<file path="config.mk">
export PLATFORM = asap7
export DESIGN_NAME = lcd_mode_scheduler
export DESIGN_NICKNAME = d
export VERILOG_FILES = /design/src/rtl/lcd_mode_scheduler.sv
export SDC_FILE = /design/constraint.sdc
export NUM_CORES = 1
export LEC_CHECK = 0
export BUFFER_PORTS_ARGS = -buffer_cell BUFx2_ASAP7_75t_R
export CAP_MARGIN = 10
export CORE_MARGIN = 1.5
export CORE_UTILIZATION = 50
export CORNER = TC
export DETAILED_ROUTE_END_ITERATION = 10
export GPL_ROUTABILITY_DRIVEN = 0
export HOLD_SLACK_MARGIN = 5.0
export PLACE_DENSITY = 0.73
export SYNTH_ARGS = -nofsm -noshare
export SYNTH_HDL_FRONTEND = slang
export SYNTH_SLANG_ARGS = --single-unit
export TNS_END_PERCENT = 50
</file>
<file path="constraint.sdc">
# times in ps, capacitances in fF
create_clock -name clk -period 420 [get_ports clk]
set_input_delay 42 -clock clk [delete_from_list [all_inputs] [get_ports clk]]
set_output_delay 42 -clock clk [all_outputs]
set_load 1 [all_outputs]
</file>
<file path="src/rtl/lcd_mode_scheduler.sv">
// Character LCD driver: power-up wait, init command sequence, then continuous
// two-line refresh from one of four character sources selected by mode.
module lcd_mode_scheduler #(
   parameter int unsigned CLK_DIV    = 50,
   parameter int unsigned POWER_WAIT = 750000,
   parameter int unsigned CLEAR_WAIT = 80000
) (
   input  logic       clk,
   input  logic       rst,
   input  logic       mode_next,
   input  logic [7:0] char0,
   input  logic [7:0] char1,
   input  logic [7:0] char2,
   input  logic [7:0] char3,
   output logic [4:0] index,
   output logic [1:0] mode,
   output logic       lcd_rs,
   output logic       lcd_rw,
   output logic       lcd_e,
   output logic [7:0] lcd_data,
   output logic       init_done
);

   localparam int unsigned MAX_WAIT = (POWER_WAIT > CLEAR_WAIT) ? POWER_WAIT : CLEAR_WAIT;
   localparam int unsigned CW       = $clog2(MAX_WAIT + CLK_DIV + 1);

   typedef enum logic [2:0] {PWR_WAIT, INIT_CMD, HOME, LINE_CHAR, LINE2_ADDR} state_t;
   typedef enum logic [1:0] {PH_IDLE, PH_SETUP, PH_HIGH, PH_LOW} phase_t;

   state_t        state;
   phase_t        phase;
   logic [CW-1:0] cnt;
   logic [1:0]    cmd_idx;
   logic          pending;
   logic [7:0]    char_sel;

   assign lcd_rw = 1'b0;

   always_comb begin
      char_sel = char0;
      case (mode)
         2'd1:    char_sel = char1;
         2'd2:    char_sel = char2;
         2'd3:    char_sel = char3;
         default: char_sel = char0;
      endcase
   end

   function automatic logic [7:0] init_byte(input logic [1:0] i);
      case (i)
         2'd0:    return 8'h38;
         2'd1:    return 8'h0C;
         2'd2:    return 8'h06;
         default: return 8'h01;
      endcase
   endfunction

   // phase sequences each bus write (setup, E high, E low); state decides
   // what to write next once a write's low phase completes.
   always_ff @(posedge clk or negedge rst) begin
      if (!rst) begin
         state     <= PWR_WAIT;
         phase     <= PH_IDLE;
         cnt       <= '0;
         cmd_idx   <= '0;
         index     <= '0;
         mode      <= '0;
         pending   <= 1'b0;
         init_done <= 1'b0;
         lcd_e     <= 1'b0;
         lcd_rs    <= 1'b0;
         lcd_data  <= '0;
      end else begin
         if (mode_next) pending <= 1'b1;
         unique case (phase)
            PH_SETUP: begin
               lcd_e <= 1'b1;
               phase <= PH_HIGH;
               cnt   <= '0;
            end
            PH_HIGH: begin
               if (cnt == CW'(CLK_DIV - 1)) begin
                  lcd_e <= 1'b0;
                  phase <= PH_LOW;
                  cnt   <= '0;
               end else begin
                  cnt <= cnt + CW'(1);
               end
            end
            PH_LOW: begin
               if (cnt != CW'(CLK_DIV - 1)) begin
                  cnt <= cnt + CW'(1);
               end else begin
                  cnt   <= '0;
                  phase <= PH_IDLE;
                  case (state)
                     INIT_CMD: begin
                        if (cmd_idx != 2'd3) begin
                           cmd_idx  <= cmd_idx + 2'd1;
                           lcd_data <= init_byte(cmd_idx + 2'd1);
                           phase    <= PH_SETUP;
                        end
                     end
                     HOME, LINE2_ADDR: state <= LINE_CHAR;
                     LINE_CHAR: begin
                        index <= index + 5'd1;
                        if (index == 5'd15) begin
                           state <= LINE2_ADDR;
                        end else if (index == 5'd31) begin
                           // frame boundary: the only place a mode change lands
                           state   <= HOME;
                           pending <= mode_next;
                           if (pending) mode <= mode + 2'd1;
                        end
                     end
                     default: ;
                  endcase
               end
            end
            PH_IDLE: begin
               case (state)
                  PWR_WAIT: begin
                     if (cnt == CW'(POWER_WAIT)) begin
                        state    <= INIT_CMD;
                        cmd_idx  <= '0;
                        lcd_rs   <= 1'b0;
                        lcd_data <= init_byte(2'd0);
                        phase    <= PH_SETUP;
                        cnt      <= '0;
                     end else begin
                        cnt <= cnt + CW'(1);
                     end
                  end
                  INIT_CMD: begin
                     if (cnt == CW'(CLEAR_WAIT - 1)) begin
                        init_done <= 1'b1;
                        state     <= HOME;
                        index     <= '0;
                        cnt       <= '0;
                        pending   <= mode_next;
                        if (pending) mode <= mode + 2'd1;
                     end else begin
                        cnt <= cnt + CW'(1);
                     end
                  end
                  HOME: begin
                     lcd_rs   <= 1'b0;
                     lcd_data <= 8'h80;
                     phase    <= PH_SETUP;
                  end
                  LINE2_ADDR: begin
                     lcd_rs   <= 1'b0;
                     lcd_data <= 8'hC0;
                     phase    <= PH_SETUP;
                  end
                  LINE_CHAR: begin
                     // two cycles after index settles the registered source is valid
                     if (cnt == CW'(1)) begin
                        lcd_rs   <= 1'b1;
                        lcd_data <= char_sel;
                        phase    <= PH_SETUP;
                        cnt      <= '0;
                     end else begin
                        cnt <= cnt + CW'(1);
                     end
                  end
                  default: ;
               endcase
            end
         endcase
      end
   end

endmodule

</file>
==> results.yml, run 1 <==
floorplan:
  initial_utilization_pct: 51.3
  die_x_um: 12.7
  rows: 35
  coreArea_um2: 91.3
  dieArea_um2: 161
  io_pins: 54
  die_y_um: 12.7
finish:
  multiInputGateArea_um2: 26.1
  nets: 478
  utilization_pct: 59.4
  n_antenna_cell: 0
  syn_to_final_growth_pct: 15.7
  nFillCells: 524
  post_route_cells_drive_above_1_share_pct: 35.1
  fin_area_um2: 54.3
  seq_area_um2: 17.4
yosys:
  synth_area_um2: 46.9
  synth.area.top_cells: "DFFASRHQNx1 (37%), AO21x1 (5.2%), NAND2x1 (5.0%)"
  async_reset_ff_share_pct: 100
  synth-main-ff-cell: "DFFASRHQNx1"
  synth.largest_area_cell: "DFFASRHQNx1"
  synth_most_common_cell: "DFFASRHQNx1"
  syn_inst: 348
  synth-seq-area-share_pct: 37.2
  synth_cell_types: 39
  syn_area_per_cell_um2: 0.135
  yosys_warnings: 1
  ys_ff_latch: 46
  synth_top_cells_by_count: "DFFASRHQNx1 (46), INVx1 (38), AO21x1 (28), NAND2x1 (27), AND2x2 (23)"
  yosysTopAreaCellShare_pct: 37.2
worst_setup_path:
  endpoint_kind: "flip-flop"
  critPathArrivalTime_ps: 419
  path_class: "flip-flop to flip-flop"
  path_max_fanout: 16
  critPathLaunchType: "flip-flop"
  worstPathRequired_ps: 459
placement:
  io_buffers: 52
  placed_area_um2: 53.7
  hpwlAfterDp_um: 736
routing:
  wl_um: 911
  drc: 0
  wl_m4_um: 56
  vias_per_cell: 6.79
  top_layer_used: "M5"
  drtAntennaViolNets: 0
  wl_m2_um: 329
  post_drt_wl_per_cell_um: 1.78
  drt-initial-drc-count: 109
  vias: 3476
  m3_length_um: 469
  dr.pass1.iters: 3
status:
  status: "finished clean"
clock_network:
  clockRootBuffer: "BUFx2"
  cts_tree: "built"
  cts_setup_buffers: 0
  clk_latency_ps: 55
  cts_hold_buf: 1
  clock_sinks: 46
  htree_levels: 2
  cts_resized: 0
  cts_buffer_depth: 2
  cts_buffers: 5
  clk_pin_slew_ps: 36
sta:
  fin_worst_skew_ps: 6.47
  fin_setup_tns_ps: 0
  grt_setup_unrepaired: "false"
  tightestPinTransition_ps: 209
  slew_headroom_pct: 34.7
  hold_violations: 0
  slew_viol_final: 0
  fmax_mhz: 2630
  period_needed_ps: 380
  finalCritPeriodShare_pct: 90.6
  whs_ps: 17.3
  finalSetupViolCount: 0
grt:
  grt_remaining_overflow: 0
  grt_max_degree: 47
  grt_pass1_wl_mm: 1.53
  grt_pass1_vias: 3383
  grt_usage_pct: 6.97
power:
  irDropWorstVdd_uv: 1140
  power.leakage_nw: 47.2
  power-per-cell-area_nw_per_um2: 2790
  p_total_uw: 151
run:
  drv_cap: 0
worst_hold_path:
  hold_path_class: "input pin to flip-flop"
==> final cells by class <==
type / count / area share (%)
repair buffers: 60 / 8.25
tie cells: 47 / 3.79
well taps: 70 / 3.76
clock buffers: 6 / 0.994
multi-input cells: 245 / 48.0
flip-flops and latches: 46 / 32.1
inverters: 38 / 3.06
==> registers in the layout (all words and copies together) (netlist names) <==
| name | cells |
|---|---|
| cnt | 20 |
| lcd_e | 1 |
| pending | 1 |
| phase | 2 |
| index | 5 |
| cmd_idx | 2 |
| lcd_data | 8 |
| lcd_rs | 1 |
| init_done | 1 |
| mode | 2 |
| state | 3 |
==> critical path, cell delays in order, from the launching register on <==
cell         delay [ps]
DFFASRHQNx1          83
OR3x1                51
OR4x1                54
AO21x2               40
OR4x1                40
BUFx3                34
XOR2x2               41
AND2x2               19
==> final timing paths <==
path | startpoint | endpoint | slack (ps) | cells after the start
setup reg to reg | cnt[1] | cnt[12] | 40 | 7
min in group asynchronous | rst | index[1] | 19 | 1
setup / recovery | cnt[1] | cnt[12] | 40 | 7
hold reg to reg | lcd_data[7] | lcd_data[7] | 54 | 1
max in group asynchronous | rst | cnt[3] | 354 | 1
hold / removal | mode_next | pending | 17 | 3
==> power breakdown <==
| part | leakage [nW] | switching (mW) | internal [mW] |
|---|---|---|---|
| Clock | 0.580 | 0.0372 | 0.0202 |
| Combinational | 39.5 | 0.00890 | 0.00711 |
| Sequential | 7.14 | 0.00000000000000000544 | 0.0779 |
| Total | 47.2 | 0.0461 | 0.105 |
==> through the flow <==
step | instances | setup WS [ps]
2_1_floorplan | 393 | 67.6
3_3_place_gp | 505 | 52.1
3_5_place_dp | 505 | 48.9
4_1_cts | 512 | 42.9
5_1_grt | 512 | 35.2
6_report | 512 | 39.6
==> layer usage <==
layer	vias to the layer above	global-route usage, %
M3	159	14.8
M4	59	1.37
M6	0	0
M7	-	0
M1	1354	-
M5	0	2.86
M2	1904	14.8
==> kinds of logic (layout without fill, tap and decap cells) <==
logic type             after synthesis  after routing  synth area share [%]
AND/OR/NAND/NOR                    126            126                  25.8
flip-flops                          46             46                  37.2
buffers and inverters               55            104                  7.09
XOR/XNOR                             7              7                  2.42
AO/OA/AOI/OAI                      112            112                  27.3
other                                2             47                 0.187
==> cell usage in the layout (no fill, tap or decap), types with 2 or more instances in the layout <==
cell / count
OAI21x1: 19
OR3x1: 21
INVx1: 38
AOI211x1: 2
AND4x1: 2
BUFx3: 7
AO21x1: 28
TIEHIx1: 46
AO221x1: 2
OA31x2: 4
OA22x2: 2
OR2x4: 2
DFFASRHQNx1: 46
BUFx2: 58
AND3x1: 11
AOI21x1: 18
XOR2x2: 4
OA21x2: 16
OAI22x1: 2
OR2x2: 11
NAND2x1: 27
NOR3x1: 3
OR4x1: 9
AND2x2: 23
XNOR2x2: 2
OA211x2: 17
AND5x2: 2
NOR2x1: 6
OR5x1: 5
Note: power is estimated with default switching activity, not from simulation.
==> run 2: changes to the inputs <==
--- a/config.mk
+++ b/config.mk
@@ -5,15 +5,17 @@
 export SDC_FILE = /design/constraint.sdc
 export NUM_CORES = 1
 export LEC_CHECK = 0
+export ABC_AREA = 1
 export BUFFER_PORTS_ARGS = -buffer_cell BUFx2_ASAP7_75t_R
-export CAP_MARGIN = 10
+export CAP_MARGIN = 20
 export CORE_MARGIN = 1.5
 export CORE_UTILIZATION = 50
 export CORNER = TC
 export DETAILED_ROUTE_END_ITERATION = 10
 export GPL_ROUTABILITY_DRIVEN = 0
 export HOLD_SLACK_MARGIN = 5.0
-export PLACE_DENSITY = 0.73
+export PLACE_DENSITY = 0.72
+export SETUP_SLACK_MARGIN = 2.0
 export SYNTH_ARGS = -nofsm -noshare
 export SYNTH_HDL_FRONTEND = slang
 export SYNTH_SLANG_ARGS = --single-unit
==> run 2 against run 1 <==
Via count rose by 8.8%. Clock power grew 29%. First-iteration DRC count fell by 52%. Core utilization increased by 0.24 points.
==> results.yml, run 2 <==
yosys:
  synth-main-ff-cell: "DFFASRHQNx1"
  yosysTopAreaCellShare_pct: 33.2
  synth_cell_types: 33
  synth_top_cells_by_count: "INVx1 (62), NAND2x1 (59), NOR2x1 (50), DFFASRHQNx1 (46), OAI21x1 (37)"
  synth.largest_area_cell: "DFFASRHQNx1"
  synth_area_um2: 52.6
  synth.area.top_cells: "DFFASRHQNx1 (33%), NAND2x1 (9.8%), NOR2x1 (8.3%)"
  ys_ff_latch: 46
  async_reset_ff_share_pct: 100
  syn_inst: 427
  syn_area_per_cell_um2: 0.123
  synth_comb_area_leader: "simple AND/OR/NAND/NOR gates"
  synth-seq-area-share_pct: 33.2
  synth_most_common_cell: "INVx1"
  synth_compound_gate_area_share_pct: 19.8
  synthAdderAreaFrac_pct: 0
  synth-simple-area-share_pct: 38.0
  synthXorXnorAreaFrac_pct: 1.22
  yosys_warnings: 1
routing:
  drtAntennaViolNets: 0
  drc: 0
  post_drt_wl_per_cell_um: 1.65
  dr.pass1.iters: 4
  vias: 3781
  drt-initial-drc-count: 52
  wl_um: 989
  vias_per_cell: 6.29
sta:
  finalCritPeriodShare_pct: 87.9
  fin_setup_tns_ps: 0
  fin_worst_skew_ps: 7.44
  grt_setup_unrepaired: "false"
  finalSetupViolCount: 0
  fmax_mhz: 2710
  tightestPinTransition_ps: 210
  slew_headroom_pct: 34.5
  slew_viol_final: 0
  period_needed_ps: 369
  hold_violations: 0
placement:
  dpl.cell_count: 591
  hpwlAfterDp_um: 819
  io_buffers: 52
clock_network:
  cts_buffer_depth: 2
  clock_sinks: 46
  clk_latency_ps: 60
  clockRootBuffer: "BUFx2"
  htree_levels: 2
  clk_pin_slew_ps: 45
  cts_tree: "built"
  cts_resized: 0
  cts_buffers: 5
finish:
  layout_common_cells: "INVx1 (62), NAND2x1 (59), BUFx2 (59)"
  final_common_cell: "INVx1"
  n_antenna_cell: 0
  instances_no_fill: 601
  largest_register_ffs: 20
  seq_area_um2: 17.4
  post_route_cells_drive_above_1_share_pct: 22.8
  syn_to_final_growth_pct: 15.6
  reg.largest.list: "cnt (20), lcd_data (8), index (5)"
  top_register: "cnt"
  nets: 561
  multiInputGateArea_um2: 31.0
  nFillCells: 579
status:
  status: "finished clean"
floorplan:
  die_x_um: 13.3
  rows: 37
  coreArea_um2: 102
  initial_utilization_pct: 51.6
  dieArea_um2: 176
  io_pins: 54
  die_y_um: 13.3
worst_setup_path:
  cp_common_cell: "NAND2x2"
  reg2reg_slack_ps: 51
  endpoint_kind: "flip-flop"
  worstPathRequired_ps: 473
  crit_chain: "NAND2x2 -> INVx1 -> BUFx3 -> NOR2x2 -> NOR2x2 -> NAND2x2 -> INVx4 -> NAND2x2 -> OAI21x1"
  max_stage_delay_ps: 93
  path_class: "flip-flop to flip-flop"
  critPathArrivalTime_ps: 423
  worst-path-buf-inv: 3
  crit_family: "simple AND/OR/NAND/NOR gates"
  path_max_fanout: 15
  slowest_stage: "DFFASRHQNx1"
  critPathLaunchType: "flip-flop"
power:
  power.leakage_nw: 51.9
  irDropWorstVdd_uv: 1210
  power-per-cell-area_nw_per_um2: 2770
grt:
  grt_pass1_vias: 3625
  grt_pass1_wl_mm: 1.69
  grt_usage_pct: 7.17
  grt_remaining_overflow: 0
  grt_max_degree: 47
worst_hold_path:
  hold_path_class: "input pin to async pin"
run:
  drv_cap: 0
## run 2: cell count changes after synthesis, moves of 9 or more
cell,delta
NOR2x1,+44
OA21x2,-10
INVx1,+24
AND3x1,+20
OA211x2,-16
OAI21x1,+18
OR2x2,-9
NAND2x2,+10
OR4x1,-9
NAND2x1,+32
## run 2: worst reg2reg max path, stage delays in order, from the launching register on
cell and delay [ps]:
DFFASRHQNx1 93, NAND2x2 54, INVx1 26, BUFx3 36, NOR2x2 22, NOR2x2 26
NAND2x2 46, INVx4 16, NAND2x2 30, OAI21x1 15
## run 2: area by class of cell
| type | instances | area share, % |
|---|---|---|
| multi-input combinational | 301 | 51.0 |
| sequential | 46 | 28.7 |
| timing repair buffer | 57 | 6.90 |
| inverter | 68 | 5.11 |
| tap | 74 | 3.55 |
| tie | 47 | 3.38 |
| clock buffer | 7 | 1.22 |
| clock inverter | 1 | 0.144 |
## run 2: routing by layer
layer	vias up	wire length (µm)	GRT usage [%]
M5	0	55	2.93
M2	2025	356	15.7
M4	49	66	1.52
M3	187	511	14.8
M1	1520	-	-
M6	0	0	0
M7	-	0	0
## run 2: worst paths after layout
check                         start           to  depth (start not counted)
hold reg to reg              lcd_rs       lcd_rs                          1
max in group asynchronous       rst      cnt[10]                          1
min in group clk           char1[7]  lcd_data[7]                          4
setup / recovery           phase[0]  lcd_data[1]                          9
setup reg to reg           phase[0]  lcd_data[1]                          9
hold / removal                  rst  lcd_data[4]                          1
## run 2: cell families after synthesis
| logic type | count (synthesis) |
|---|---|
| AO/OA/AOI/OAI | 94 |
| buffers and inverters | 78 |
| AND/OR/NAND/NOR | 203 |
| XOR/XNOR | 4 |
| flip-flops | 46 |
| other | 2 |
## run 2: metrics by stage
step | setup WS, ps | utilization (%) | instance area, µm² | total power, mW | hold slack (ps)
floorplan | 108 | - | 54.6 | 0.0890 | 20.8
global route | 35.2 | 59.6 | 60.8 | 0.175 | 18.9
detailed placement | 61.7 | 58.7 | 59.8 | 0.0972 | 57.6
global placement | 64.3 | 58.7 | 59.8 | 0.0971 | 56.8
CTS | 53.1 | 59.6 | 60.7 | 0.169 | 5.72
finish | 50.7 | 59.6 | 60.8 | 0.168 | 15.8
## run 2: what timing repair did
item / CTS / global route
endpoints found under the setup margin: 0 / 0
hold buffers: 1 / 1
endpoints found under the hold margin: 1 / 1
setup buffers: 0 / 0
## run 2: power by group
group / switching, mW / internal [mW] / leakage (nW)
combinational: 0.00833 / 0.00648 / 43.7
sequential: 0 / 0.0795 / 7.27
clock: 0.0429 / 0.0312 / 0.989
total: 0.0512 / 0.117 / 51.9
==> run 3: changes to the inputs <==
--- a/config.mk
+++ b/config.mk
@@ -14,6 +14,7 @@
 export DETAILED_ROUTE_END_ITERATION = 10
 export GPL_ROUTABILITY_DRIVEN = 0
 export HOLD_SLACK_MARGIN = 5.0
+export MAX_ROUTING_LAYER = M5
 export PLACE_DENSITY = 0.72
 export SETUP_SLACK_MARGIN = 2.0
 export SYNTH_ARGS = -nofsm -noshare
==> run 3 against run 2 <==
Count of clock-buffer cells in the layout is 1 lower. Clock skew is 0.44 ps lower. Highest routed layer unchanged. Critical endpoint unchanged. Clock power is 16% lower. Combinational power hardly changed. Sequential share of layout area is 0.10 points higher. Maximum frequency hardly changed. Cell area is 0.36% lower. Critical path depth stayed put. Routed wire length is 3.4% higher. Setup slack worse by 0.32 ps. Global-route usage is 2.2 points higher.
==> results.yml, run 3 (synthesis results as in run 2) <==
status:
  status: "finished clean"
finish:
  reg.largest.list: "cnt (20), lcd_data (8), index (5)"
  largest_register_ffs: 20
  layout_common_cells: "INVx1 (62), NAND2x1 (59), BUFx2 (59)"
  fin_area_um2: 60.6
  post_route_cells_drive_above_1_share_pct: 22.6
  nets: 561
  top_register: "cnt"
  final_common_cell: "INVx1"
  syn_to_final_growth_pct: 15.2
  n_antenna_cell: 0
routing:
  vias_per_cell: 6.37
  wl_m2_um: 381
  vias: 3820
  wl_mm: 1.02
  m3_length_um: 530
  wl_m4_um: 59
  post_drt_wl_per_cell_um: 1.71
  drt-initial-drc-count: 75
  drtAntennaViolNets: 0
  dr.pass1.iters: 2
  drc: 0
clock_network:
  clk_pin_slew_ps: 43
  cts_buffer_depth: 2
  htree_levels: 2
  clockRootBuffer: "BUFx2"
  clock_sinks: 46
  cts_tree: "built"
  clk_latency_ps: 58
  cts_resized: 0
  cts_buffers: 5
worst_hold_path:
  hold_path_class: "input pin to async pin"
grt:
  grt_remaining_overflow: 0
  grt_max_degree: 47
  grt_usage_pct: 9.41
  grt_pass1_wl_mm: 1.70
  grt_pass1_vias: 3617
sta:
  fin_worst_skew_ps: 7.00
  grt_setup_unrepaired: "false"
  period_needed_ps: 370
  fmax_mhz: 2710
  hold_violations: 0
  slew_headroom_pct: 34.9
  fin_setup_tns_ps: 0
  tightestPinTransition_ps: 208
  slew_viol_final: 0
  finalSetupViolCount: 0
  finalCritPeriodShare_pct: 88.0
  whs_ps: 17.5
placement:
  io_buffers: 52
  hpwlAfterDp_um: 826
  placed_area_um2: 59.8
worst_setup_path:
  path_class: "flip-flop to flip-flop"
  path_max_fanout: 15
  critPathArrivalTime_ps: 422
  reg2reg_slack_ps: 50
  endpoint_kind: "flip-flop"
  critPathLaunchType: "flip-flop"
  worstPathRequired_ps: 472
power:
  p_switching_uw: 49.5
  clock_power_share_pct: 39.8
  pwr-share-seq_pct: 50.8
  irDropWorstVdd_uv: 1440
  p_int_uw: 107
  pwr-share-comb_pct: 9.5
  power-per-cell-area_nw_per_um2: 2590
  switching_share_pct: 31.6
  power.leakage_nw: 51.6
floorplan:
  die_x_um: 13.3
  initial_utilization_pct: 51.6
  coreArea_um2: 102
  dieArea_um2: 176
  die_y_um: 13.3
  rows: 37
  io_pins: 54
run:
  drv_cap: 0
run 3: cell count changes in the layout (fill, tap and decap cells not counted):
cell	previous run	this run
BUFx10	1	0
INVx3	1	2
INVx4	2	1
run 3: worst max-delay path: stages (launching register included):
cell and delay (ps):
DFFASRHQNx1 91, NAND2x2 54, INVx1 23, BUFx3 35, NOR2x2 20, NOR2x2 26
NAND2x2 44, INVx4 15, NAND2x2 30, OAI21x1 14
run 3: per-layer routing:
layer / global-route usage (%) / part of all wire, %
M5: 2.77 / 5.0
M3: 15.1 / 52
M4: 1.58 / 5.8
M6: - / 0
M2: 15.6 / 37
M7: - / 0
run 3: stage by stage:
stage                     power (mW)  instances  worst slack (ps)  utilization, %
after floorplan               0.0890        472               108               -
after global placement        0.0971        591              64.4            58.7
after detailed placement      0.0972        591              62.8            58.7
after CTS                      0.158        599              53.3            59.4
after global routing           0.163        600              33.6            59.4
final                          0.157        600              50.4            59.4
run 3: area by class of cell:
type	count	area, µm²
clock buffer	6	0.539
clock inverter	1	0.0729
fill	595	41.4
inverter	68	3.11
multi-input combinational	301	31.0
sequential	46	17.4
tap	74	2.16
tie	47	2.06
timing repair buffer	57	4.20
run 3: power by group through the flow:
stage	clock, mW	combinational (mW)	sequential [mW]
2_1_floorplan	0	0.00631	0.0827
3_3_place_gp	0	0.0144	0.0827
3_5_place_dp	0	0.0145	0.0827
4_1_cts	0.0635	0.0146	0.0796
5_1_grt	0.0675	0.0160	0.0795
6_report	0.0623	0.0149	0.0796
run 3: timing repair:
item / CTS / global route
setup buffers: 0 / 0
endpoints found under the hold margin: 1 / 1
hold buffers: 1 / 1
run 3: path summary, 6_finish.rpt:
kind	start	endpoint	cells past startpoint
worst min-delay path	rst	lcd_data[4]	1
worst max-delay path	phase[1]	lcd_data[1]	9
worst max register to register	phase[1]	lcd_data[1]	9
min in group clk	char1[7]	lcd_data[7]	4
worst min register to register	lcd_rs	lcd_rs	1
max in group asynchronous	rst	cnt[8]	1
